The PDK used here is ASAP7 with modified .lib files: the timing, capacitance and power values were changed, while the .lef, .gds and wire RC files are unchanged. All results below are for the modified .lib, and differ from what the original PDK gives.

### src/rtl/dispatch_unit_mq_if.sv
// dispatch_unit_mq_if: IFQ, rename, CDB and issue-queue signals around the dispatch stage
interface dispatch_unit_mq_if #(
  parameter int NUM_INT = 2,
  parameter int TAG_W = 5,
  parameter int DATA_W = 32
);
  logic [31:0] ifetch_intruction;
  logic [31:0] ifetch_pc_4;
  logic ifetch_empty;
  logic Dispatch_ren;
  logic Dispatch_jmp;
  logic [31:0] Dispatch_jmp_addr;
  logic tag_empty;
  logic [TAG_W-1:0] tag_in;
  logic rob_full;
  logic tag_ren;
  logic [4:0] rs_addr;
  logic [4:0] rt_addr;
  logic rs_ready;
  logic [DATA_W-1:0] rs_value;
  logic [TAG_W-1:0] rs_tag_in;
  logic rt_ready;
  logic [DATA_W-1:0] rt_value;
  logic [TAG_W-1:0] rt_tag_in;
  logic Cdb_valid;
  logic [TAG_W-1:0] Cdb_rd_tag;
  logic [DATA_W-1:0] Cdb_data;
  logic flush;
  logic [DATA_W-1:0] dispatch_rs_data;
  logic [DATA_W-1:0] dispatch_rt_data;
  logic dispatch_rs_data_valid;
  logic dispatch_rt_data_valid;
  logic [TAG_W-1:0] dispatch_rs_tag;
  logic [TAG_W-1:0] dispatch_rt_tag;
  logic [TAG_W-1:0] dispatch_rd_tag;
  logic [4:0] dispatch_rd_reg;
  logic [31:0] dispatch_pc;
  logic [NUM_INT-1:0] dispatch_en_integer;
  logic [NUM_INT-1:0] issueque_integer_full;
  logic [3:0] dispatch_opcode;
  logic [4:0] dispatch_shfamt;
  logic [31:0] dispatch_branch_addr;
  logic dispatch_en_ld_st;
  logic issueque_full_ld_st;
  logic dispatch_opcode_ld_st;
  logic [15:0] dispatch_imm_ld_st;
  logic dispatch_en_mul;
  logic issueque_mul_full;
  modport master (
    input ifetch_intruction, ifetch_pc_4, ifetch_empty, tag_empty, tag_in, rob_full,
    input rs_ready, rs_value, rs_tag_in, rt_ready, rt_value, rt_tag_in,
    input Cdb_valid, Cdb_rd_tag, Cdb_data, flush,
    input issueque_integer_full, issueque_full_ld_st, issueque_mul_full,
    output Dispatch_ren, Dispatch_jmp, Dispatch_jmp_addr, tag_ren, rs_addr, rt_addr,
    output dispatch_rs_data, dispatch_rt_data, dispatch_rs_data_valid, dispatch_rt_data_valid,
    output dispatch_rs_tag, dispatch_rt_tag, dispatch_rd_tag, dispatch_rd_reg, dispatch_pc,
    output dispatch_en_integer, dispatch_opcode, dispatch_shfamt, dispatch_branch_addr,
    output dispatch_en_ld_st, dispatch_opcode_ld_st, dispatch_imm_ld_st, dispatch_en_mul
  );
  modport slave (
    output ifetch_intruction, ifetch_pc_4, ifetch_empty, tag_empty, tag_in, rob_full,
    output rs_ready, rs_value, rs_tag_in, rt_ready, rt_value, rt_tag_in,
    output Cdb_valid, Cdb_rd_tag, Cdb_data, flush,
    output issueque_integer_full, issueque_full_ld_st, issueque_mul_full,
    input Dispatch_ren, Dispatch_jmp, Dispatch_jmp_addr, tag_ren, rs_addr, rt_addr,
    input dispatch_rs_data, dispatch_rt_data, dispatch_rs_data_valid, dispatch_rt_data_valid,
    input dispatch_rs_tag, dispatch_rt_tag, dispatch_rd_tag, dispatch_rd_reg, dispatch_pc,
    input dispatch_en_integer, dispatch_opcode, dispatch_shfamt, dispatch_branch_addr,
    input dispatch_en_ld_st, dispatch_opcode_ld_st, dispatch_imm_ld_st, dispatch_en_mul
  );
endinterface

### src/rtl/dispatch_unit_mq.sv
// dispatch_unit_mq: in-order decode/rename/issue stage feeding integer, ld/st and mul queues
module dispatch_unit_mq #(
  parameter int NUM_INT = 2,
  parameter int TAG_W = 5,
  parameter int DATA_W = 32
) (
  input logic clock,
  input logic reset,
  dispatch_unit_mq_if.master bus
);
  localparam int IW = NUM_INT > 1 ? $clog2(NUM_INT) : 1;
  logic [31:0] instr;
  logic [5:0] op;
  logic [5:0] funct;
  logic is_int;
  logic is_ldst;
  logic is_mul;
  logic is_j;
  logic queued;
  logic res_ok;
  logic accept;
  logic found;
  logic imm_rt;
  logic [3:0] opc;
  logic [4:0] rd;
  logic [IW-1:0] rr_last;
  logic [IW-1:0] sel;
  logic [IW-1:0] idx;
  logic [NUM_INT-1:0] sel_oh;
  logic jmp_bubble;
  logic [DATA_W-1:0] imm_ext;
  logic [DATA_W-1:0] rs_d;
  logic [DATA_W-1:0] rt_d;
  logic rs_v;
  logic rt_v;
  logic [TAG_W-1:0] rs_t;
  logic [TAG_W-1:0] rt_t;
  assign instr = bus.ifetch_intruction;
  assign op = instr[31:26];
  assign funct = instr[5:0];
  assign is_mul = op == 6'h00 && funct == 6'h18;
  assign is_ldst = op == 6'h23 || op == 6'h2B;
  assign is_j = op == 6'h02;
  assign queued = is_int | is_ldst | is_mul;
  always_comb begin
    is_int = 1'b1;
    opc = 4'd0;
    rd = instr[15:11];
    imm_rt = 1'b0;
    case (op)
      6'h00:
        case (funct)
          6'h20: opc = 4'd0;
          6'h22: opc = 4'd1;
          6'h24: opc = 4'd2;
          6'h25: opc = 4'd3;
          6'h2A: opc = 4'd4;
          6'h00: opc = 4'd5;
          6'h02: opc = 4'd6;
          default: is_int = 1'b0;
        endcase
      6'h08: begin opc = 4'd8; rd = instr[20:16]; imm_rt = 1'b1; end
      6'h0C: begin opc = 4'd9; rd = instr[20:16]; imm_rt = 1'b1; end
      6'h0D: begin opc = 4'd10; rd = instr[20:16]; imm_rt = 1'b1; end
      6'h04: begin opc = 4'd11; rd = 5'd0; end
      6'h23: begin is_int = 1'b0; rd = instr[20:16]; end
      default: begin is_int = 1'b0; rd = 5'd0; end
    endcase
  end
  always_comb begin
    found = 1'b0;
    sel = rr_last;
    idx = '0;
    for (int i = 1; i <= NUM_INT; i++) begin
      idx = IW'((int'(rr_last) + i) % NUM_INT);
      if (!found && !bus.issueque_integer_full[idx]) begin
        found = 1'b1;
        sel = idx;
      end
    end
    sel_oh = NUM_INT'(1) << sel;
  end
  assign imm_ext = op == 6'h08 ? {{(DATA_W-16){instr[15]}}, instr[15:0]} : {{(DATA_W-16){1'b0}}, instr[15:0]};
  assign rs_v = bus.rs_ready | (bus.Cdb_valid && bus.Cdb_rd_tag == bus.rs_tag_in);
  assign rs_d = bus.rs_ready ? bus.rs_value : rs_v ? bus.Cdb_data : '0;
  assign rs_t = rs_v ? '0 : bus.rs_tag_in;
  assign rt_v = imm_rt | bus.rt_ready | (bus.Cdb_valid && bus.Cdb_rd_tag == bus.rt_tag_in);
  assign rt_d = imm_rt ? imm_ext : bus.rt_ready ? bus.rt_value : rt_v ? bus.Cdb_data : '0;
  assign rt_t = rt_v ? '0 : bus.rt_tag_in;
  assign res_ok = !bus.tag_empty && !bus.rob_full && (is_int ? found : is_ldst ? !bus.issueque_full_ld_st : !bus.issueque_mul_full);
  assign accept = !reset && !bus.ifetch_empty && !bus.flush && !jmp_bubble && (!queued || res_ok);
  assign bus.Dispatch_ren = accept;
  assign bus.tag_ren = accept & queued;
  assign bus.rs_addr = instr[25:21];
  assign bus.rt_addr = instr[20:16];
  assign bus.Dispatch_jmp = jmp_bubble;
  always_ff @(posedge clock) begin
    if (reset) begin
      bus.dispatch_en_integer <= '0;
      bus.dispatch_en_ld_st <= 1'b0;
      bus.dispatch_en_mul <= 1'b0;
      jmp_bubble <= 1'b0;
      bus.Dispatch_jmp_addr <= '0;
      rr_last <= IW'(NUM_INT - 1);
      bus.dispatch_rs_data <= '0;
      bus.dispatch_rt_data <= '0;
      bus.dispatch_rs_data_valid <= 1'b0;
      bus.dispatch_rt_data_valid <= 1'b0;
      bus.dispatch_rs_tag <= '0;
      bus.dispatch_rt_tag <= '0;
      bus.dispatch_rd_tag <= '0;
      bus.dispatch_rd_reg <= '0;
      bus.dispatch_pc <= '0;
      bus.dispatch_opcode <= '0;
      bus.dispatch_shfamt <= '0;
      bus.dispatch_branch_addr <= '0;
      bus.dispatch_opcode_ld_st <= 1'b0;
      bus.dispatch_imm_ld_st <= '0;
    end else begin
      bus.dispatch_en_integer <= accept && is_int ? sel_oh : '0;
      bus.dispatch_en_ld_st <= accept & is_ldst;
      bus.dispatch_en_mul <= accept & is_mul;
      jmp_bubble <= accept & is_j;
      if (accept && is_j)
        bus.Dispatch_jmp_addr <= {bus.ifetch_pc_4[31:28], instr[25:0], 2'b00};
      if (accept && is_int)
        rr_last <= sel;
      if (accept && queued) begin
        bus.dispatch_rs_data <= rs_d;
        bus.dispatch_rt_data <= rt_d;
        bus.dispatch_rs_data_valid <= rs_v;
        bus.dispatch_rt_data_valid <= rt_v;
        bus.dispatch_rs_tag <= rs_t;
        bus.dispatch_rt_tag <= rt_t;
        bus.dispatch_rd_tag <= bus.tag_in;
        bus.dispatch_rd_reg <= rd;
        bus.dispatch_pc <= bus.ifetch_pc_4;
        bus.dispatch_opcode <= opc;
        bus.dispatch_shfamt <= instr[10:6];
        bus.dispatch_branch_addr <= bus.ifetch_pc_4 + {{14{instr[15]}}, instr[15:0], 2'b00};
        bus.dispatch_opcode_ld_st <= op == 6'h2B;
        bus.dispatch_imm_ld_st <= instr[15:0];
      end
    end
  end
endmodule

### src/flat_wrapper.sv
// flat-port wrapper written by rule: the top's interface ports become plain ports
module dispatch_unit_mq_flat 
#(
  parameter int NUM_INT = 2,
  parameter int TAG_W = 5,
  parameter int DATA_W = 32
)
  (clock, reset, bus_ifetch_intruction, bus_ifetch_pc_4, bus_ifetch_empty, bus_tag_empty, bus_tag_in, bus_rob_full, bus_rs_ready, bus_rs_value, bus_rs_tag_in, bus_rt_ready, bus_rt_value, bus_rt_tag_in, bus_Cdb_valid, bus_Cdb_rd_tag, bus_Cdb_data, bus_flush, bus_issueque_integer_full, bus_issueque_full_ld_st, bus_issueque_mul_full, bus_Dispatch_ren, bus_Dispatch_jmp, bus_Dispatch_jmp_addr, bus_tag_ren, bus_rs_addr, bus_rt_addr, bus_dispatch_rs_data, bus_dispatch_rt_data, bus_dispatch_rs_data_valid, bus_dispatch_rt_data_valid, bus_dispatch_rs_tag, bus_dispatch_rt_tag, bus_dispatch_rd_tag, bus_dispatch_rd_reg, bus_dispatch_pc, bus_dispatch_en_integer, bus_dispatch_opcode, bus_dispatch_shfamt, bus_dispatch_branch_addr, bus_dispatch_en_ld_st, bus_dispatch_opcode_ld_st, bus_dispatch_imm_ld_st, bus_dispatch_en_mul);
  dispatch_unit_mq_if #(.NUM_INT(NUM_INT), .TAG_W(TAG_W), .DATA_W(DATA_W)) bus_i ();
  input logic clock;
  input logic reset;
  input wire logic [$bits(bus_i.ifetch_intruction)-1:0] bus_ifetch_intruction;
  input wire logic [$bits(bus_i.ifetch_pc_4)-1:0] bus_ifetch_pc_4;
  input wire logic [$bits(bus_i.ifetch_empty)-1:0] bus_ifetch_empty;
  input wire logic [$bits(bus_i.tag_empty)-1:0] bus_tag_empty;
  input wire logic [$bits(bus_i.tag_in)-1:0] bus_tag_in;
  input wire logic [$bits(bus_i.rob_full)-1:0] bus_rob_full;
  input wire logic [$bits(bus_i.rs_ready)-1:0] bus_rs_ready;
  input wire logic [$bits(bus_i.rs_value)-1:0] bus_rs_value;
  input wire logic [$bits(bus_i.rs_tag_in)-1:0] bus_rs_tag_in;
  input wire logic [$bits(bus_i.rt_ready)-1:0] bus_rt_ready;
  input wire logic [$bits(bus_i.rt_value)-1:0] bus_rt_value;
  input wire logic [$bits(bus_i.rt_tag_in)-1:0] bus_rt_tag_in;
  input wire logic [$bits(bus_i.Cdb_valid)-1:0] bus_Cdb_valid;
  input wire logic [$bits(bus_i.Cdb_rd_tag)-1:0] bus_Cdb_rd_tag;
  input wire logic [$bits(bus_i.Cdb_data)-1:0] bus_Cdb_data;
  input wire logic [$bits(bus_i.flush)-1:0] bus_flush;
  input wire logic [$bits(bus_i.issueque_integer_full)-1:0] bus_issueque_integer_full;
  input wire logic [$bits(bus_i.issueque_full_ld_st)-1:0] bus_issueque_full_ld_st;
  input wire logic [$bits(bus_i.issueque_mul_full)-1:0] bus_issueque_mul_full;
  output wire logic [$bits(bus_i.Dispatch_ren)-1:0] bus_Dispatch_ren;
  output wire logic [$bits(bus_i.Dispatch_jmp)-1:0] bus_Dispatch_jmp;
  output wire logic [$bits(bus_i.Dispatch_jmp_addr)-1:0] bus_Dispatch_jmp_addr;
  output wire logic [$bits(bus_i.tag_ren)-1:0] bus_tag_ren;
  output wire logic [$bits(bus_i.rs_addr)-1:0] bus_rs_addr;
  output wire logic [$bits(bus_i.rt_addr)-1:0] bus_rt_addr;
  output wire logic [$bits(bus_i.dispatch_rs_data)-1:0] bus_dispatch_rs_data;
  output wire logic [$bits(bus_i.dispatch_rt_data)-1:0] bus_dispatch_rt_data;
  output wire logic [$bits(bus_i.dispatch_rs_data_valid)-1:0] bus_dispatch_rs_data_valid;
  output wire logic [$bits(bus_i.dispatch_rt_data_valid)-1:0] bus_dispatch_rt_data_valid;
  output wire logic [$bits(bus_i.dispatch_rs_tag)-1:0] bus_dispatch_rs_tag;
  output wire logic [$bits(bus_i.dispatch_rt_tag)-1:0] bus_dispatch_rt_tag;
  output wire logic [$bits(bus_i.dispatch_rd_tag)-1:0] bus_dispatch_rd_tag;
  output wire logic [$bits(bus_i.dispatch_rd_reg)-1:0] bus_dispatch_rd_reg;
  output wire logic [$bits(bus_i.dispatch_pc)-1:0] bus_dispatch_pc;
  output wire logic [$bits(bus_i.dispatch_en_integer)-1:0] bus_dispatch_en_integer;
  output wire logic [$bits(bus_i.dispatch_opcode)-1:0] bus_dispatch_opcode;
  output wire logic [$bits(bus_i.dispatch_shfamt)-1:0] bus_dispatch_shfamt;
  output wire logic [$bits(bus_i.dispatch_branch_addr)-1:0] bus_dispatch_branch_addr;
  output wire logic [$bits(bus_i.dispatch_en_ld_st)-1:0] bus_dispatch_en_ld_st;
  output wire logic [$bits(bus_i.dispatch_opcode_ld_st)-1:0] bus_dispatch_opcode_ld_st;
  output wire logic [$bits(bus_i.dispatch_imm_ld_st)-1:0] bus_dispatch_imm_ld_st;
  output wire logic [$bits(bus_i.dispatch_en_mul)-1:0] bus_dispatch_en_mul;
  assign bus_i.ifetch_intruction = bus_ifetch_intruction;
  assign bus_i.ifetch_pc_4 = bus_ifetch_pc_4;
  assign bus_i.ifetch_empty = bus_ifetch_empty;
  assign bus_i.tag_empty = bus_tag_empty;
  assign bus_i.tag_in = bus_tag_in;
  assign bus_i.rob_full = bus_rob_full;
  assign bus_i.rs_ready = bus_rs_ready;
  assign bus_i.rs_value = bus_rs_value;
  assign bus_i.rs_tag_in = bus_rs_tag_in;
  assign bus_i.rt_ready = bus_rt_ready;
  assign bus_i.rt_value = bus_rt_value;
  assign bus_i.rt_tag_in = bus_rt_tag_in;
  assign bus_i.Cdb_valid = bus_Cdb_valid;
  assign bus_i.Cdb_rd_tag = bus_Cdb_rd_tag;
  assign bus_i.Cdb_data = bus_Cdb_data;
  assign bus_i.flush = bus_flush;
  assign bus_i.issueque_integer_full = bus_issueque_integer_full;
  assign bus_i.issueque_full_ld_st = bus_issueque_full_ld_st;
  assign bus_i.issueque_mul_full = bus_issueque_mul_full;
  assign bus_Dispatch_ren = bus_i.Dispatch_ren;
  assign bus_Dispatch_jmp = bus_i.Dispatch_jmp;
  assign bus_Dispatch_jmp_addr = bus_i.Dispatch_jmp_addr;
  assign bus_tag_ren = bus_i.tag_ren;
  assign bus_rs_addr = bus_i.rs_addr;
  assign bus_rt_addr = bus_i.rt_addr;
  assign bus_dispatch_rs_data = bus_i.dispatch_rs_data;
  assign bus_dispatch_rt_data = bus_i.dispatch_rt_data;
  assign bus_dispatch_rs_data_valid = bus_i.dispatch_rs_data_valid;
  assign bus_dispatch_rt_data_valid = bus_i.dispatch_rt_data_valid;
  assign bus_dispatch_rs_tag = bus_i.dispatch_rs_tag;
  assign bus_dispatch_rt_tag = bus_i.dispatch_rt_tag;
  assign bus_dispatch_rd_tag = bus_i.dispatch_rd_tag;
  assign bus_dispatch_rd_reg = bus_i.dispatch_rd_reg;
  assign bus_dispatch_pc = bus_i.dispatch_pc;
  assign bus_dispatch_en_integer = bus_i.dispatch_en_integer;
  assign bus_dispatch_opcode = bus_i.dispatch_opcode;
  assign bus_dispatch_shfamt = bus_i.dispatch_shfamt;
  assign bus_dispatch_branch_addr = bus_i.dispatch_branch_addr;
  assign bus_dispatch_en_ld_st = bus_i.dispatch_en_ld_st;
  assign bus_dispatch_opcode_ld_st = bus_i.dispatch_opcode_ld_st;
  assign bus_dispatch_imm_ld_st = bus_i.dispatch_imm_ld_st;
  assign bus_dispatch_en_mul = bus_i.dispatch_en_mul;
  dispatch_unit_mq #(.NUM_INT(NUM_INT), .TAG_W(TAG_W), .DATA_W(DATA_W)) u_core (.clock(clock), .reset(reset), .bus(bus_i));
endmodule
### config.mk
export PLATFORM = asap7
export DESIGN_NAME = dispatch_unit_mq_flat
export DESIGN_NICKNAME = d
export VERILOG_FILES = /design/src/rtl/dispatch_unit_mq_if.sv /design/src/rtl/dispatch_unit_mq.sv /design/src/flat_wrapper.sv
export SDC_FILE = /design/constraint.sdc
export NUM_CORES = 1
export LEC_CHECK = 0
export BC_NLDM_LIB_FILES = /design/modified/asap7sc7p5t_AO_RVT_FF_nldm_211120.lib /design/modified/asap7sc7p5t_INVBUF_RVT_FF_nldm_220122.lib /design/modified/asap7sc7p5t_OA_RVT_FF_nldm_211120.lib /design/modified/asap7sc7p5t_SIMPLE_RVT_FF_nldm_211120.lib /design/modified/asap7sc7p5t_SEQ_RVT_FF_nldm_220123.lib
export BUFFER_PORTS_ARGS = -buffer_cell BUFx2_ASAP7_75t_R
export CORE_MARGIN = 3
export CORE_UTILIZATION = 49
export CORNER = BC
export DETAILED_ROUTE_END_ITERATION = 7
export PLACE_DENSITY_LB_ADDON = 0.05
export SLEW_MARGIN = 20
export SYNTH_ARGS = -nofsm -noshare
export SYNTH_HDL_FRONTEND = slang
export SYNTH_SLANG_ARGS = --single-unit
### constraint.sdc
# times in ps, capacitances in fF
create_clock -name clock -period 310 [get_ports clock]
set_input_delay 15.5 -clock clock [delete_from_list [all_inputs] [get_ports clock]]
set_output_delay 15.5 -clock clock [all_outputs]
set_load 5 [all_outputs]
### asap7_excerpts/config.mk
# From asap7/config.mk (excerpt)
# A value set with ?= is a default, which the design's own settings replace.
export DONT_USE_CELLS          = *x1p*_ASAP7* *xp*_ASAP7*
export DONT_USE_CELLS          += SDF* ICG*
export MIN_ROUTING_LAYER       ?= M2
export MIN_CLK_ROUTING_LAYER   ?= M4
export MAX_ROUTING_LAYER       ?= M7
### asap7_excerpts/tech.lef
# From asap7/lef/asap7_tech_1x_201209.lef (excerpt)
LAYER M2
  TYPE ROUTING ;
  DIRECTION HORIZONTAL ;
  WIDTH 0.018 ;
  PITCH 0.045 0.036 ;
END M2
LAYER M3
  TYPE ROUTING ;
  DIRECTION VERTICAL ;
  PITCH 0.036 ;
  WIDTH 0.018 ;
END M3
LAYER M4
  TYPE ROUTING ;
  DIRECTION HORIZONTAL ;
  PITCH 0.048 ;
  WIDTH 0.024 ;
END M4
LAYER M5
  TYPE ROUTING ;
  DIRECTION VERTICAL ;
  PITCH 0.048 ;
  WIDTH 0.024 ;
END M5
LAYER M6
  TYPE ROUTING ;
  DIRECTION HORIZONTAL ;
  PITCH 0.064 ;
  WIDTH 0.032 ;
END M6
LAYER M7
  TYPE ROUTING ;
  DIRECTION VERTICAL ;
  PITCH 0.064 ;
  WIDTH 0.032 ;
  TYPE ROUTING ;
  DIRECTION VERTICAL ;
END M7
# From asap7/lef/asap7sc7p5t_28_R_1x_220121a.lef (excerpt)
SITE asap7sc7p5t
  CLASS CORE ;
  SIZE 0.054 BY 0.270 ;
END asap7sc7p5t
### asap7_excerpts/setRC.tcl
# From asap7/setRC.tcl (excerpt)
# Resistance in kohm and capacitance in fF, per um of wire. Final timing uses extracted values instead.
set_layer_rc -layer M2 -resistance 4.62311E-02 -capacitance 1.84542E-01
set_layer_rc -layer M3 -resistance 3.63251E-02 -capacitance 1.53955E-01
set_layer_rc -layer M4 -resistance 2.03083E-02 -capacitance 1.89434E-01
set_layer_rc -layer M5 -resistance 1.93005E-02 -capacitance 1.71593E-01
set_layer_rc -layer M6 -resistance 1.18619E-02 -capacitance 1.76146E-01
set_layer_rc -layer M7 -resistance 1.25311E-02 -capacitance 1.47030E-01
set_wire_rc -signal -resistance 3.23151E-02 -capacitance 1.73323E-01
set_wire_rc -clock -resistance 5.13971E-02 -capacitance 1.44549E-01
### asap7_excerpts/modified/cells.lib
/* Modified .lib (not the original ASAP7 values) */
/* An excerpt, not the whole library; the values are the modified ones that the flow read. Cells:
   for some kinds of gate, the type with the most total area after synthesis of the first run. It
   also covers part of the worst setup path after layout of the first run. Some of that path's arcs
   have their delay table, with only the index points near the path's slews and loads. Of an arc's
   conditions, only those that set its delay on the path are kept. The other tables are samples, cut
   to their first index points. All files have the units and conditions of the first. Everything
   else is left out. */
/* /design/modified/asap7sc7p5t_AO_RVT_FF_nldm_211120.lib (modified) */
library (asap7sc7p5t_AO_RVT_FF_nldm_211120) {
  delay_model : table_lookup;
  capacitive_load_unit (1,ff);
  leakage_power_unit : "1pW";
  time_unit : "1ps";
  voltage_unit : "1V";
  nom_voltage : 0.77;
  lu_table_template (delay_template_7x7_x1) {
    variable_1 : input_net_transition;
    variable_2 : total_output_net_capacitance;
  }
  cell (AO21x1_ASAP7_75t_R) {
    area : 0.08748;
    leakage_power () {
      value : 57.4106;
    }
    pin (Y) {
      direction : output;
      function : "(A1 * A2) + (B)";
      max_capacitance : 46.08;
    }
    pin (A1) {
      direction : input;
      capacitance : 0.458806;
    }
    pin (A2) {
      direction : input;
      capacitance : 0.469288;
    }
    pin (B) {
      direction : input;
      capacitance : 0.469503;
    }
  }
  cell (AO21x2_ASAP7_75t_R) {
    area : 0.10206;
    pin (Y) {
      direction : output;
      function : "(A1 * A2) + (B)";
      max_capacitance : 92.16;
      timing () {
        related_pin : "B";
        timing_sense : positive_unate;
        timing_type : combinational;
        when : "(!A1 * A2)";
        cell_fall (delay_template_7x7_x1) {
          index_1 ("10, 20");
          index_2 ("2.88, 5.76");
          values ( \
            "20.7077, 24.6272", \
            "22.8283, 26.7392" \
          );
        }
      }
    }
    pin (A1) {
      direction : input;
      capacitance : 0.45853;
    }
    pin (A2) {
      direction : input;
      capacitance : 0.470313;
    }
    pin (B) {
      direction : input;
      capacitance : 0.4705;
    }
  }
}
/* /design/modified/asap7sc7p5t_INVBUF_RVT_FF_nldm_220122.lib (modified) */
library (asap7sc7p5t_INVBUF_RVT_FF_nldm_211120) {
  lu_table_template (delay_template_7x7_x1) {
    variable_1 : input_net_transition;
    variable_2 : total_output_net_capacitance;
  }
  power_lut_template (power_template_7x7_x1) {
    variable_1 : input_transition_time;
    variable_2 : total_output_net_capacitance;
  }
  cell (BUFx2_ASAP7_75t_R) {
    area : 0.0729;
    leakage_power () {
      value : 80.8901;
    }
    pin (Y) {
      direction : output;
      function : "A";
      max_capacitance : 92.16;
      internal_power () {
        related_pin : "A";
        rise_power (power_template_7x7_x1) {
          index_1 ("5, 10, 20");
          index_2 ("1.44, 2.88, 5.76");
          values ( \
            "0.292899, 0.306266, 0.320453", \
            "0.284132, 0.295771, 0.309277", \
            "0.276688, 0.28482, 0.292054" \
          );
        }
      }
    }
    pin (A) {
      direction : input;
      capacitance : 0.490486;
    }
  }
  cell (BUFx3_ASAP7_75t_R) {
    area : 0.08748;
    pin (Y) {
      direction : output;
      function : "A";
      max_capacitance : 92.16;
      timing () {
        related_pin : "A";
        timing_sense : positive_unate;
        timing_type : combinational;
        cell_fall (delay_template_7x7_x1) {
          index_1 ("20, 40, 80");
          index_2 ("5.76, 11.52, 23.04");
          values ( \
            "29.0385, 35.6315, 48.0747", \
            "35.6592, 42.3819, 54.8841", \
            "44.9292, 51.8096, 64.4079" \
          );
        }
      }
    }
    pin (A) {
      direction : input;
      capacitance : 0.589486;
    }
  }
  cell (INVx1_ASAP7_75t_R) {
    area : 0.04374;
    leakage_power () {
      value : 22.8313;
    }
    pin (Y) {
      direction : output;
      function : "!A";
      max_capacitance : 46.08;
      timing () {
        related_pin : "A";
        timing_sense : negative_unate;
        timing_type : combinational;
        cell_fall (delay_template_7x7_x1) {
          index_1 ("5, 10, 20");
          index_2 ("0.72, 1.44, 2.88");
          values ( \
            "5.91389, 8.03728, 12.259", \
            "7.44714, 10.0003, 14.3258", \
            "9.37616, 12.8019, 18.0922" \
          );
        }
      }
    }
    pin (A) {
      direction : input;
      capacitance : 0.622182;
    }
  }
}
/* /design/modified/asap7sc7p5t_OA_RVT_FF_nldm_211120.lib (modified) */
library (asap7sc7p5t_OA_RVT_FF_nldm_211120) {
  lu_table_template (delay_template_7x7_x1) {
    variable_1 : input_net_transition;
    variable_2 : total_output_net_capacitance;
  }
  power_lut_template (power_template_7x7_x1) {
    variable_1 : input_transition_time;
    variable_2 : total_output_net_capacitance;
  }
  cell (OA211x2_ASAP7_75t_R) {
    area : 0.11664;
    leakage_power () {
      value : 113.166;
    }
    pin (Y) {
      direction : output;
      function : "(A1 * B * C) + (A2 * B * C)";
      max_capacitance : 92.16;
      timing () {
        related_pin : "A2";
        timing_sense : positive_unate;
        timing_type : combinational;
        cell_fall (delay_template_7x7_x1) {
          index_1 ("10, 20");
          index_2 ("1.44, 2.88");
          values ( \
            "28.0334, 31.3489", \
            "31.6739, 34.9897" \
          );
        }
      }
      timing () {
        related_pin : "B";
        timing_sense : positive_unate;
        timing_type : combinational;
        when : "(A1 * A2 * C)";
        cell_fall (delay_template_7x7_x1) {
          index_1 ("5, 10, 20");
          index_2 ("1.44, 2.88, 5.76");
          values ( \
            "30.4294, 33.8553, 39.2973", \
            "32.3139, 35.7358, 41.1903", \
            "36.0358, 39.4627, 44.9193" \
          );
        }
      }
      internal_power () {
        related_pin : "C";
        when : "(!A1 * A2 * B)";
        rise_power (power_template_7x7_x1) {
          index_1 ("5, 10");
          index_2 ("1.44, 2.88");
          values ( \
            "0.261221, 0.26805", \
            "0.258798, 0.265396" \
          );
        }
      }
    }
    pin (A1) {
      direction : input;
      capacitance : 0.438344;
    }
    pin (A2) {
      direction : input;
      capacitance : 0.462039;
    }
    pin (B) {
      direction : input;
      capacitance : 0.353984;
    }
    pin (C) {
      direction : input;
      capacitance : 0.362281;
    }
  }
}
/* /design/modified/asap7sc7p5t_SIMPLE_RVT_FF_nldm_211120.lib (modified) */
library (asap7sc7p5t_SIMPLE_RVT_FF_nldm_250407) {
  lu_table_template (delay_template_7x7) {
    variable_1 : input_net_transition;
    variable_2 : total_output_net_capacitance;
  }
  cell (AND2x2_ASAP7_75t_R) {
    area : 0.08748;
    cell_leakage_power : 96.8729;
    leakage_power () {
      value : 96.8729;
    }
    pin (Y) {
      direction : output;
      function : "(A * B)";
      max_capacitance : 92.16;
    }
    pin (A) {
      direction : input;
      capacitance : 0.458077;
    }
    pin (B) {
      direction : input;
      capacitance : 0.467379;
    }
  }
  cell (AND5x1_ASAP7_75t_R) {
    area : 0.11664;
    pin (Y) {
      direction : output;
      function : "(A * B * C * D * E)";
      max_capacitance : 368.64;
      timing () {
        related_pin : "A";
        timing_sense : positive_unate;
        timing_type : combinational;
        cell_fall (delay_template_7x7) {
          index_1 ("5, 10");
          index_2 ("5.76, 11.52");
          values ( \
            "29.0741, 44.4375", \
            "31.0662, 46.4442" \
          );
        }
      }
    }
    pin (A) {
      direction : input;
      capacitance : 0.458283;
    }
    pin (B) {
      direction : input;
      capacitance : 0.422042;
    }
    pin (C) {
      direction : input;
      capacitance : 0.420897;
    }
    pin (D) {
      direction : input;
      capacitance : 0.420636;
    }
    pin (E) {
      direction : input;
      capacitance : 0.453928;
    }
  }
  cell (MAJx2_ASAP7_75t_R) {
    area : 0.13122;
    cell_leakage_power : 99.2873;
    leakage_power () {
      value : 99.2873;
    }
    pin (Y) {
      direction : output;
      function : "(A * B) + (A * C) + (B * C)";
      max_capacitance : 92.16;
      timing () {
        related_pin : "A";
        timing_sense : positive_unate;
        timing_type : combinational;
        cell_rise (delay_template_7x7) {
          index_1 ("5, 10, 20");
          index_2 ("1.44, 2.88");
          values ( \
            "24.6163, 28.4248", \
            "26.7558, 30.5584", \
            "30.9879, 34.7792" \
          );
        }
      }
    }
    pin (A) {
      direction : input;
      capacitance : 0.541273;
    }
    pin (B) {
      direction : input;
      capacitance : 1.02557;
    }
    pin (C) {
      direction : input;
      capacitance : 0.883189;
    }
  }
  cell (NAND2x1_ASAP7_75t_R) {
    area : 0.08748;
    cell_leakage_power : 60.6089;
    leakage_power () {
      value : 60.6089;
    }
    pin (Y) {
      direction : output;
      function : "(!A) + (!B)";
      max_capacitance : 46.08;
    }
    pin (A) {
      direction : input;
      capacitance : 1.19767;
    }
    pin (B) {
      direction : input;
      capacitance : 1.19941;
    }
  }
  cell (NAND3x2_ASAP7_75t_R) {
    area : 0.2916;
    pin (Y) {
      direction : output;
      function : "(!A) + (!B) + (!C)";
      max_capacitance : 92.16;
      timing () {
        related_pin : "A";
        timing_sense : negative_unate;
        timing_type : combinational;
        cell_rise (delay_template_7x7) {
          index_1 ("10, 20, 40");
          index_2 ("1.44, 2.88, 5.76");
          values ( \
            "10.6021, 13.1349, 18.0116", \
            "13.56, 16.7413, 21.9019", \
            "17.8412, 21.9363, 28.6584" \
          );
        }
      }
    }
    pin (A) {
      direction : input;
      capacitance : 3.20912;
    }
    pin (B) {
      direction : input;
      capacitance : 3.13124;
    }
    pin (C) {
      direction : input;
      capacitance : 2.9052;
    }
  }
  cell (NOR2x1_ASAP7_75t_R) {
    area : 0.08748;
    cell_leakage_power : 52.2951;
    leakage_power () {
      value : 52.2951;
    }
    pin (Y) {
      direction : output;
      function : "(!A * !B)";
      max_capacitance : 46.08;
      timing () {
        related_pin : "A";
        timing_sense : negative_unate;
        timing_type : combinational;
        cell_rise (delay_template_7x7) {
          index_1 ("5, 10");
          index_2 ("0.72, 1.44");
          values ( \
            "9.74749, 12.4614", \
            "11.4984, 14.2988" \
          );
        }
      }
    }
    pin (A) {
      direction : input;
      capacitance : 0.926024;
    }
    pin (B) {
      direction : input;
      capacitance : 0.938561;
    }
  }
  cell (OR2x2_ASAP7_75t_R) {
    area : 0.08748;
    cell_leakage_power : 84.3712;
    leakage_power () {
      value : 84.3712;
    }
    pin (Y) {
      direction : output;
      function : "(A) + (B)";
      max_capacitance : 92.16;
      timing () {
        related_pin : "A";
        timing_sense : positive_unate;
        timing_type : combinational;
        cell_rise (delay_template_7x7) {
          index_1 ("5, 10");
          index_2 ("1.44, 2.88");
          values ( \
            "14.2837, 16.639", \
            "15.8444, 18.1936" \
          );
        }
      }
    }
    pin (A) {
      direction : input;
      capacitance : 0.551154;
    }
    pin (B) {
      direction : input;
      capacitance : 0.54916;
    }
  }
  cell (TIELOx1_ASAP7_75t_R) {
    area : 0.04374;
    cell_leakage_power : 1.64235;
    leakage_power () {
      value : 1.64235;
    }
    pin (L) {
      direction : output;
      function : "0";
    }
  }
  cell (XNOR2x2_ASAP7_75t_R) {
    area : 0.16038;
    cell_leakage_power : 220.742;
    leakage_power () {
      value : 220.742;
    }
    pin (Y) {
      direction : output;
      function : "(A * B) + (!A * !B)";
      max_capacitance : 92.16;
      timing () {
        related_pin : "A";
        timing_sense : non_unate;
        timing_type : combinational;
        cell_rise (delay_template_7x7) {
          index_1 ("5, 10, 20");
          index_2 ("1.44, 2.88, 5.76");
          values ( \
            "30.4809, 33.814, 39.798", \
            "32.1793, 35.5203, 41.4984", \
            "35.152, 38.4887, 44.4822" \
          );
        }
      }
    }
    pin (A) {
      direction : input;
      capacitance : 0.865792;
    }
    pin (B) {
      direction : input;
      capacitance : 0.811472;
    }
  }
}
/* /design/modified/asap7sc7p5t_SEQ_RVT_FF_nldm_220123.lib (modified) */
library (asap7sc7p5t_SEQ_RVT_FF_nldm_220123) {
  lu_table_template (delay_template_7x7) {
    variable_1 : input_net_transition;
    variable_2 : total_output_net_capacitance;
  }
  power_lut_template (passive_power_template_7x1) {
    variable_1 : input_transition_time;
  }
  cell (DFFHQNx1_ASAP7_75t_R) {
    area : 0.2916;
    leakage_power () {
      value : 180.838;
    }
    pin (QN) {
      direction : output;
      function : "IQN";
      max_capacitance : 46.08;
      timing () {
        related_pin : "CLK";
        timing_sense : non_unate;
        timing_type : rising_edge;
        cell_rise (delay_template_7x7) {
          index_1 ("5, 10");
          index_2 ("0.72, 1.44, 2.88");
          values ( \
            "35.7802, 39.3114, 45.0849", \
            "37.4475, 40.9365, 46.7165" \
          );
        }
      }
    }
    pin (CLK) {
      direction : input;
      capacitance : 0.553331;
      internal_power () {
        when : "(!D * !QN)";
        fall_power (passive_power_template_7x1) {
          index_1 ("5, 10");
          values ( \
            "0.846728, 0.839893" \
          );
        }
      }
    }
    pin (D) {
      direction : input;
      capacitance : 0.658631;
    }
    ff (IQN,IQNN) {
      clocked_on : "CLK";
      next_state : "!D";
    }
  }
}
# results with the modified .lib
======== The excerpt's cells in the synthesized netlist of the first run ========
instances and area
  cell type         number  area (µm²)
  DFFHQNx1          205     59.778
  OA211x2           182     21.228
  BUFx2             180     13.122
  INVx1             264     11.547
  AO21x1            109     9.535
  NAND2x1           108     9.448
  BUFx3             93      8.136
  OR2x2             92      8.048
  AND2x2            83      7.261
  XNOR2x2           43      6.896
  NOR2x1            21      1.837
  AND5x1            4       0.467
  MAJx2             3       0.394
  NAND3x2           1       0.292
  AO21x2            1       0.102
  TIELOx1           1       0.044
  other types (30)  257     31.609
  total             1,647   189.744

======== Slew, load and delay along the final worst setup path of the first run ========
Loads are pin plus wire capacitance. Wire resistance can move a delay away from a plain table lookup.
start of the path
  path type ............................... input -> output
  input arrival ........................... 15.5 ps
arcs
  cell type  arc      edge in and out  wire delay to the input (ps)  input slew (ps)  fanout  load capacitance (fF)  arc delay (ps)  arrival at the output (ps)
  BUFx2      A -> Y   rise -> rise     0.1                           0.3              1       0.57                   13.7            29.3
  BUFx2      A -> Y   rise -> rise     0.0                           6.9              7       5.39                   25.8            55.0
  BUFx2      A -> Y   rise -> rise     1.5                           27.6             3       2.37                   27.3            83.9
  INVx1      A -> Y   rise -> fall     0.2                           14.9             1       0.48                   7.4             91.5
  AND5x1     A -> Y   fall -> fall     0.0                           8.0              2       1.34                   18.4            109.9
  OA211x2    A2 -> Y  fall -> fall     0.2                           11.3             1       0.83                   27.1            137.1
  OA211x2    B -> Y   fall -> fall     0.1                           11.4             2       1.52                   33.0            170.2
  AO21x2     B -> Y   fall -> fall     0.2                           13.5             1       3.34                   22.0            192.4
  NAND3x2    A -> Y   fall -> rise     0.2                           12.8             3       4.97                   17.5            210.1
  INVx4      A -> Y   rise -> fall     0.5                           34.9             28      23.22                  29.7            240.3
  BUFx3      A -> Y   fall -> fall     3.3                           49.4             1       6.36                   37.8            281.4
end of the path
  data arrival time ....................... 283.1 ps
  data required time ...................... 294.5 ps
  path slack .............................. 11.4 ps

# results with the modified .lib
==> run_results.csv, run 1 <==
group,metric,value,unit
job,cap_violations,0,
setup_path,crit_path_start_kind,"input port",
synthesis,yosysUniqueCellTypes,46,
power,leakage,182,nW
synthesis,synth.yosys.warnings,1,
route,viasPerCell,6.85,
timing,rsz0062_at_grt,"no",
route,num_vias,17561,
power,switching_share,21.0,%
min_path,hold_class,"in -> reg",
timing,hold_viol,0,
global_route,grt_pass1_wl,9.32,mm
power,total_power,0.00284,W
route,wl_m4,928,um
power,power_switching,0.000597,W
power,clkPwrFrac,38.4,%
setup_path,crit_required,295,ps
floorplanning,die_w,25.7,um
synthesis,ys_ff_latch,205,
clocking,tritoncts,"built",
synthesis,synth-main-ff-cell,"DFFHQNx1",
power,p_comb_share,20.8,%
global_route,grt_pass1_vias,15546,
clocking,htree_levels,1,
synthesis,synth.top_cells.by_count,"INVx1, DFFHQNx1, OA211x2",
timing,min_period,299,ps
global_route,gr-total-overflow,0,
clocking,cts_inserted_buffers,29,
place,port_buffers,415,
setup_path,arrival,283,ps
clocking,clk_latency,104,ps
layout,area_growth,33.3,%
place,dp_hpwl,4.81,mm
power,pwr-share-seq,40.8,%
route,wl_m2,2.25,mm
floorplanning,start_util,50.5,%
floorplanning,fp.coreArea,376,um2
global_route,grt_start_max_net_pins,86,
floorplanning,die-area,659,um2
route,wl_per_cell,2.59,um
setup_path,cp_max_fo,28,
setup_path,crit_type,"in -> out",
power,p_int,0.00224,W
synthesis,async_flop_share,0,%
timing,finClkSkew,6.59,ps
timing,setup_viol_count_final,0,
clocking,clk_path_buf_depth,3,
setup_path,reg2reg_depth,9,
layout,reg.largest.list,"u_core.bus.dispatch_branch_addr (32), u_core.bus.dispatch_rs_data (32), u_core.bus.dispatch_rt_data (32)",
floorplanning,die_h,25.7,um
route,wirelength,6.65,mm
timing,worst_pin_slew,208,ps
layout,drive_gt1_share,63.6,%
place,place.gp.congestion,0.575,
timing,final-max-slew-violation-count,0,
route,drtIter0Drc,425,
outcome,status,"complete, no violations",
route,remaining_drc_errors,0,
route,drt_first_pass_iters,4,
synthesis,syn_area_per_cell,0.115,um2
timing,max_freq,3350,MHz
layout,antennaDiodeCount,0,
layout,fin_nets,2599,
clocking,root_buffer,"BUFx4",
synthesis,synth_cells,1647,
route,wl_m3,3.04,mm
power,power_density,11200,nW/um2
power,vdd_drop_max,0.00441,V
global_route,track_usage,11.2,%
route,final_antenna_net_count,0,
floorplanning,io_pins,418,
synthesis,synth_area_leaders,"DFFHQNx1, OA211x2, BUFx2, INVx1, AO21x1",
clocking,path_clk_slew,16,ps
timing,relSlewSlack,35.0,%
min_path,min_path_cells,5,
floorplanning,num_rows,71,
synthesis,netlist_area,190,um2
timing,finalCritPeriodShare,96.3,%
timing,fin_setup_tns,0,ps
synthesis,yosysTopAreaCell,"DFFHQNx1",
clocking,clock_sinks,205,
synthesis,synth_seq_area_share,31.5,%
synthesis,yosys.area.top_type_share,31.5,%
layout,fillers,2010,
synthesis,synth.most_common_cell,"INVx1",
setup_path,end_kind,"primary output",
==> path summary, 6_finish.rpt <==
kind	slack, ps	endpoint	startpoint
worst max-delay path	11	bus_tag_ren	bus_ifetch_intruction[28]
worst min-delay path	7	u_core.bus.dispatch_branch_addr[19]$_SDFFE_PP0P_	bus_ifetch_intruction[15]
worst max register to register	35	u_core.bus.dispatch_rt_data[12]$_SDFFE_PP0P_	u_core.bus.Dispatch_jmp$_SDFF_PP0_
worst min register to register	59	u_core.bus.dispatch_rt_data[15]$_SDFFE_PP0P_	u_core.bus.dispatch_rt_data[15]$_SDFFE_PP0P_
==> what timing repair did <==
item	CTS	global route
gates resized for setup	0	1
hold endpoints to repair	192	104
hold buffers	406	135
gates cloned	0	0
setup buffers	0	0
setup endpoints to repair	1	1
==> cells in the final DEF, fill, tap and decap left out, types with 8 or more instances in the layout <==
cell type	instances
AND3x1	29
AND4x1	9
XNOR2x2	43
BUFx8	26
AND2x2	82
NOR2x1	21
AOI221x1	17
OA211x2	182
BUFx3	59
OR3x1	18
DFFHQNx1	205
XOR2x2	20
NAND2x1	108
AOI21x1	23
INVx1	263
OR2x2	92
OR5x1	8
OA21x2	40
AO221x1	13
BUFx2	955
AO21x1	109
AO22x1	8
BUFx6f	19
AO32x1	8
OR4x1	28
==> stage by stage <==
step,cells,instance area [um2],setup WS [ps],utilization (%),hold slack [ps]
2_1_floorplan,1648,190,1.75,-,25.3
3_3_place_gp,1976,207,2.72,55.0,41.3
3_5_place_dp,1976,207,1.73,55.0,41.4
4_1_cts,2430,243,10.1,64.7,-37.5
5_1_grt,2565,253,3.88,67.3,0.0511
6_report,2565,253,11.4,67.3,6.62
==> cell type report <==
cell class	count	area, um2	share of cell area (%)
multi-input combinational	886	94.6	37.4
sequential	205	59.8	23.6
inverter	266	11.7	4.63
tap	142	4.14	1.64
timing repair buffer	1015	75.7	29.9
clock buffer	47	6.72	2.66
clock inverter	2	0.146	0.0577
tie	2	0.0875	0.0346
==> critical path: stages <==
cell     delay (ps)
BUFx2            14
BUFx2            26
BUFx2            27
INVx1             7
AND5x1           18
OA211x2          27
OA211x2          33
AO21x2           22
NAND3x2          18
INVx4            30
BUFx3            38
==> power groups by stage <==
stage                     registers [W]  clock network (W)  logic, W
final                           0.00116            0.00109  0.000591
after global placement          0.00120                  0  0.000442
after CTS                       0.00116            0.00110  0.000546
after detailed placement        0.00120                  0  0.000442
after floorplan                 0.00120                  0  0.000334
after global routing            0.00116            0.00113  0.000610
==> kinds of logic after synthesis <==
logic type | count (synthesis) | share of synthesized area (%)
fa+ha+maj | 4 | 0.315
flops | 205 | 31.5
compound gates | 416 | 25.0
xor+xnor | 63 | 5.33
simple gates | 403 | 19.2
other cells | 1 | 0.0231
buf+inv | 555 | 18.6
==> metal layers <==
layer	global-route usage (%)	vias to the layer above	part of all wire, %
M7	0	-	0
M6	0	0	0
M5	4.57	0	6.6
M4	6.34	302	14
M3	21.8	1292	46
M2	22.1	9195	34
M1	-	6772	-
No activity file was read; power rests on OpenSTA's default activity.
==> run 2: changes to the inputs <==
Settings changed: PLACE_DENSITY from default to 0.83, PLACE_DENSITY_LB_ADDON 0.05 to default, SETUP_SLACK_MARGIN from default to 30.0.
# results with the modified .lib
==> run 2 against run 1 <==
Compared with the run above: worst setup slack better by 19 ps; first-iteration DRC count is 30% higher; flip-flop and latch count stayed put; sequential power hardly changed; wire length is 11% higher; core utilization is 0.64 points higher; clock power is 7% higher; combinational power is 3.6% higher; global-route usage is 0.67 points higher; largest cell class unchanged; maximum frequency is 6.6% higher; critical path type is now in -> reg; sequential share of layout area is 0.22 points lower; critical endpoint is now u_core.bus.dispatch_rt_data[15]$_SDFFE_PP0P_.
==> run_results.csv, run 2 (synthesis gave the netlist of run 1 again) <==
group,metric,value,unit
layout,drive_gt1_share,63.9,%
job,cap_violations,0,
power,leakage,185,nW
route,drt_first_pass_iters,4,
route,drtIter0Drc,554,
place,placed_cells,1971,
setup_path,cp_slowest_stage_delay,43,ps
route,wirelength,7.37,mm
setup_path,crit_family,"buffers and inverters",
clocking,clk_path_buf_depth,3,
setup_path,slowest_stage,"OA211x2",
layout,stdcell_count,2575,
floorplanning,die_h,25.7,um
power,power_switching,0.000637,W
clocking,htree_levels,1,
clocking,path_clk_slew,16,ps
place,place_ws,-6.58,ps
min_path,min_from,"bus_ifetch_pc_4[25]",
global_route,track_usage,11.9,%
route,remaining_drc_errors,0,
timing,rsz0062_at_grt,"yes",
route,viasPerCell,7.18,
floorplanning,die-area,659,um2
place,dp_hpwl,4.77,mm
setup_path,reg2reg_depth,9,
setup_path,cp_num_buf_inv,9,
floorplanning,num_rows,71,
floorplanning,fp.coreArea,376,um2
route,wl_per_cell,2.86,um
route,num_vias,18496,
route,final_antenna_net_count,0,
outcome,status,"complete, no violations",
power,vdd_drop_max,0.00497,V
layout,area_growth,34.5,%
floorplanning,io_pins,418,
setup_path,cp-startpoint,"bus_ifetch_intruction[2]",
timing,max_freq,3570,MHz
setup_path,cp_cell_sequence,"BUFx2 > BUFx2 > BUFx2 > INVx2 > OR4x1 > AO21x1 > OA211x2 > AO21x2 > NAND3x2 > INVx4 > BUFx3 > BUFx4 > OA211x2 > BUFx2 > AOI211x1 > BUFx2",
timing,finalCritPeriodShare,90.3,%
floorplanning,die_w,25.7,um
timing,relSlewSlack,48.1,%
layout,final_cell_mix,"BUFx2, INVx1, DFFHQNx1",
timing,final-max-slew-violation-count,0,
clocking,cts_inserted_buffers,30,
timing,min_period,280,ps
setup_path,end_kind,"flop",
layout,final_common_cell,"BUFx2",
timing,setup_viol_count_final,0,
place,place.gp.congestion,0.573,
power,p_comb_share,20.8,%
power,pwr-share-seq,39.4,%
clocking,root_buffer,"BUFx4",
clocking,clk_latency,107,ps
timing,holdWs,5.35,ps
layout,reg.largest.list,"u_core.bus.dispatch_branch_addr (32), u_core.bus.dispatch_rs_data (32), u_core.bus.dispatch_rt_data (32)",
global_route,grt_pass1_vias,16521,
timing,hold_viol,0,
layout,fin_nets,2606,
power,switching_share,21.7,%
power,power_density,11500,nW/um2
floorplanning,start_util,50.5,%
clocking,clock_sinks,205,
setup_path,crit_type,"in -> reg",
power,p_int,0.00230,W
setup_path,arrival,376,ps
clocking,tritoncts,"built",
setup_path,reg2reg_from,"u_core.bus.Dispatch_jmp$_SDFF_PP0_",
setup_path,crit_path_start_kind,"input port",
timing,finClkSkew,6.87,ps
timing,fin_setup_tns,0,ps
setup_path,cp_max_fo,18,
layout,fillers,1562,
place,port_buffers,415,
setup_path,critPathMostFrequentCell,"BUFx2",
layout,multi_input_area,94.8,um2
setup_path,crit_required,406,ps
power,clkPwrFrac,39.8,%
timing,worst_slack,30.0,ps
global_route,grt_pass1_wl,9.87,mm
setup_path,crit_cells,16,
min_path,min_path_cells,6,
layout,antennaDiodeCount,0,
timing,worst_pin_slew,166,ps
min_path,hold_class,"in -> reg",
layout,seqCellArea,59.8,um2
global_route,grt_start_max_net_pins,152,
global_route,gr-total-overflow,0,
[run 2: cell types whose count changed in the layout (fill, tap and decap cells not counted), moves of 3 or more]
cell     change
BUFx12f      +3
BUFx2        -3
BUFx3        -4
BUFx6f       +7
INVx3        +3
[run 2: worst min-delay path: cells and delay by family]
kind            cells  cell delay [ps]
simple gates        1                7
compound gates      1               28
buf+inv             4               74
[run 2: area by class of cell]
type	count	area share, %
multi-input combinational	886	37.1
timing repair buffer	1021	30.3
sequential	205	23.4
inverter	266	4.61
clock buffer	48	2.77
tap	142	1.62
clock inverter	5	0.148
tie	2	0.0343
[run 2: path summary, 6_finish.rpt]
path	end	slack [ps]
worst min register to register	u_core.bus.dispatch_rt_data[15]$_SDFFE_PP0P_	58
worst min-delay path	u_core.bus.dispatch_pc[25]$_SDFFE_PP0P_	5
worst max-delay path	u_core.bus.dispatch_rt_data[15]$_SDFFE_PP0P_	30
worst max register to register	u_core.bus.dispatch_rd_tag[3]$_SDFFE_PP0P_	34
[run 2: through the flow]
step | util [%] | area [um2] | total power, W
after CTS | 65.2 | 245 | 0.00287
after detailed placement | 55.0 | 207 | 0.00164
after floorplan | - | 191 | 0.00154
final | 67.9 | 255 | 0.00294
after global routing | 67.9 | 255 | 0.00298
after global placement | 55.0 | 207 | 0.00164
[run 2: repair_timing]
item	4_1_cts	5_1_grt
cloned	1	0
setup buffers	7	3
gates resized for setup	13	3
pin swaps	2	1
hold buffers	407	132
endpoints found under the setup margin	2	4
hold endpoints to repair	195	83
[run 2: power groups by stage]
stage               clock [W]  combinational (W)  sequential (W)
finish                0.00117           0.000612         0.00116
CTS                   0.00116           0.000551         0.00116
global placement            0           0.000441         0.00120
global route          0.00120           0.000627         0.00116
floorplan                   0           0.000337         0.00120
detailed placement          0           0.000443         0.00120
[run 2: metal layers]
metal / up-vias / global-route usage, % / wire length, um
M7: - / 0 / 0
M6: 0 / 0 / 0
M5: 0 / 5.92 / 632
M4: 421 / 6.41 / 1180
M3: 1821 / 24.0 / 3500
M2: 9465 / 21.6 / 2050
M1: 6789 / - / -
==> run 3: changes to the inputs <==
Settings changed: BUFFER_PORTS_ARGS -buffer_cell BUFx2_ASAP7_75t_R to default, CORE_UTILIZATION 49 to 58, DONT_BUFFER_PORTS from default to 1.
# results with the modified .lib
==> run 3 against run 2 <==
Compared with the run above: the run now ends with negative hold slack unresolved; clock-buffer cell count decreased by 2; sequential share of layout area increased by 2.2 points; critical path depth decreased by 8; core utilization increased by 4.6 points; die area decreased by 12%; via count decreased by 3.1%; power decreased by 1.1%; worst hold slack got worse by 10 ps; largest power group unchanged.
==> run_results.csv, run 3 (synthesis gave the netlist of run 1 again) <==
group,metric,value,unit
outcome,status,"finished, violations left",
outcome,violations,"negative hold slack",
global_route,track_usage,11.9,%
setup_path,crit_required,414,ps
route,final_antenna_net_count,0,
route,wirelength,7.49,mm
clocking,root_buffer,"BUFx4",
global_route,grt_start_max_net_pins,163,
layout,fin_area,233,um2
timing,holdWs,-4.92,ps
setup_path,critPathMostFrequentCell,"BUFx2",
timing,rsz0062_at_grt,"yes",
floorplanning,die_w,24.1,um
power,switching_share,21.5,%
clocking,htree_levels,1,
power,p_comb_share,19.7,%
job,cap_violations,0,
clocking,clk_path_buf_depth,3,
setup_path,regToRegSetupSlack,26,ps
floorplanning,num_rows,66,
layout,antennaDiodeCount,0,
timing,setup_viol_count_final,0,
layout,seqCellArea,59.8,um2
place,port_buffers,0,
timing,finClkSkew,9.57,ps
timing,hold_viol,2,
setup_path,cp_max_fo,25,
timing,min_period,284,ps
layout,stdcell_count,2269,
floorplanning,start_util,59.0,%
power,power_density,12500,nW/um2
power,power_switching,0.000625,W
power,vdd_drop_max,0.00444,V
timing,worst_slack,26.0,ps
layout,multi_input_area,94.7,um2
route,viasPerCell,7.90,
layout,area_growth,22.8,%
floorplanning,fp.coreArea,321,um2
route,wl_m4,1.40,mm
route,num_vias,17926,
global_route,grt_pass1_wl,8.62,mm
setup_path,r2r-end,"u_core.bus.dispatch_pc[12]$_SDFFE_PP0P_",
timing,relSlewSlack,37.3,%
layout,final_cell_mix,"BUFx2, INVx1, DFFHQNx1",
layout,final_common_cell,"BUFx2",
floorplanning,die-area,580,um2
timing,final-max-slew-violation-count,0,
layout,reg.largest.list,"u_core.bus.dispatch_branch_addr (32), u_core.bus.dispatch_rs_data (32), u_core.bus.dispatch_rt_data (32)",
layout,drive_gt1_share,58.8,%
setup_path,reg2reg_from,"u_core.bus.Dispatch_jmp$_SDFF_PP0_",
global_route,gr-total-overflow,0,
min_path,min_path_cells,7,
place,place.gp.congestion,0.578,
route,remaining_drc_errors,0,
route,wl_per_cell,3.30,um
setup_path,reg2reg_depth,8,
layout,fillers,1141,
setup_path,cp_slowest_stage_delay,44,ps
timing,finalCritPeriodShare,91.6,%
power,pwr-share-seq,39.8,%
setup_path,crit_path_start_kind,"flop",
clocking,cts_inserted_buffers,28,
power,clkPwrFrac,40.5,%
route,drt_first_pass_iters,4,
floorplanning,die_h,24.1,um
clocking,tritoncts,"built",
place,place_ws,7.48,ps
setup_path,arrival,388,ps
route,wl_m3,3.54,mm
place,placed_cells,1519,
power,p_int,0.00228,W
clocking,clk_latency,105,ps
setup_path,cp_cell_sequence,"AND4x2 > NAND3x2 > BUFx10 > BUFx6f > OR2x2 > BUFx2 > OA211x2 > BUFx2",
power,leakage,167,nW
layout,fin_nets,2310,
min_path,min_from,"bus_rs_tag_in[1]",
place,post_dp_cell_area,173,um2
place,dp_hpwl,4.25,mm
floorplanning,io_pins,418,
route,drtIter0Drc,607,
setup_path,slowest_stage,"DFFHQNx1",
timing,worst_pin_slew,201,ps
setup_path,crit_type,"reg -> reg",
timing,max_freq,3520,MHz
clocking,path_clk_slew,18,ps
setup_path,end_kind,"flop",
global_route,grt_pass1_vias,13711,
timing,fin_setup_tns,0,ps
min_path,hold_class,"in -> reg",
route,wl_m2,1.88,mm
min_path,hold-path-endpoint,"u_core.bus.dispatch_rs_tag[1]$_SDFFE_PP0P_",
clocking,clock_sinks,205,
## run 3: per-layer routing
| layer | up-vias | GRT usage [%] | part of all wire [%] |
|---|---|---|---|
| M7 | - | 0 | 0 |
| M6 | 0 | 0 | 0 |
| M5 | 6 | 4.72 | 8.9 |
| M4 | 510 | 7.86 | 19 |
| M3 | 2144 | 24.3 | 47 |
| M2 | 9069 | 21.2 | 25 |
| M1 | 6197 | - | - |
## run 3: power groups by stage
stage          Combinational [W]  Sequential [W]  Clock (W)
6_report                0.000571         0.00116    0.00118
5_1_grt                 0.000581         0.00115    0.00121
4_1_cts                 0.000409         0.00116    0.00116
3_5_place_dp            0.000308         0.00120          0
3_3_place_gp            0.000306         0.00120          0
2_1_floorplan           0.000337         0.00120          0
## run 3: worst max path at each step
| stage | slack (ps) | cells after the start | endpoint | from |
|---|---|---|---|---|
| final | 26 | 8 | u_core.bus.dispatch_pc[12]$_SDFFE_PP0P_ | u_core.bus.Dispatch_jmp$_SDFF_PP0_ |
| after global routing | 24 | 8 | u_core.bus.dispatch_rs_tag[0]$_SDFFE_PP0P_ | u_core.bus.Dispatch_jmp$_SDFF_PP0_ |
| after CTS | 36 | 8 | u_core.bus.dispatch_pc[12]$_SDFFE_PP0P_ | u_core.bus.Dispatch_jmp$_SDFF_PP0_ |
| after detailed placement | 7 | 10 | u_core.bus.dispatch_rd_tag[3]$_SDFFE_PP0P_ | bus_ifetch_intruction[27] |
| after global placement | 10 | 10 | u_core.bus.dispatch_rd_tag[3]$_SDFFE_PP0P_ | bus_ifetch_intruction[27] |
| after floorplan | 11 | 12 | u_core.bus.dispatch_branch_addr[28]$_SDFFE_PP0P_ | bus_ifetch_intruction[0] |
## run 3: cell type report
type | instances | share of cell area (%)
Tie cell | 2 | 0.0375
Tap cell | 132 | 1.65
Timing Repair Buffer | 727 | 23.7
Inverter | 266 | 5.05
Multi-Input combinational cell | 886 | 40.7
Sequential cell | 205 | 25.7
Clock inverter | 5 | 0.163
Clock buffer | 46 | 3.06
## run 3: timing repair
item	in CTS	in global routing
hold buffers	317	379
resized for setup	6	6
endpoints found under the setup margin	2	18
setup buffers	1	0
gates cloned	0	0
hold endpoints to repair	202	156
## run 3: through the flow
stage               hold slack (ps)  power (W)  util, %
global route                  -11.3    0.00294     72.5
detailed placement             15.9    0.00151     54.0
global placement               15.3    0.00151     54.0
CTS                           -79.1    0.00273     63.6
floorplan                      25.3    0.00154        -
finish                        -4.92    0.00290     72.5
## run 3: critical path, delay by kind of cell (launching register included)
family | cells | cell delay (ps)
buffers and inverters | 4 | 109
and+or+nand+nor | 3 | 82
DFF | 1 | 44
AOI/OAI and AO/OA | 1 | 30
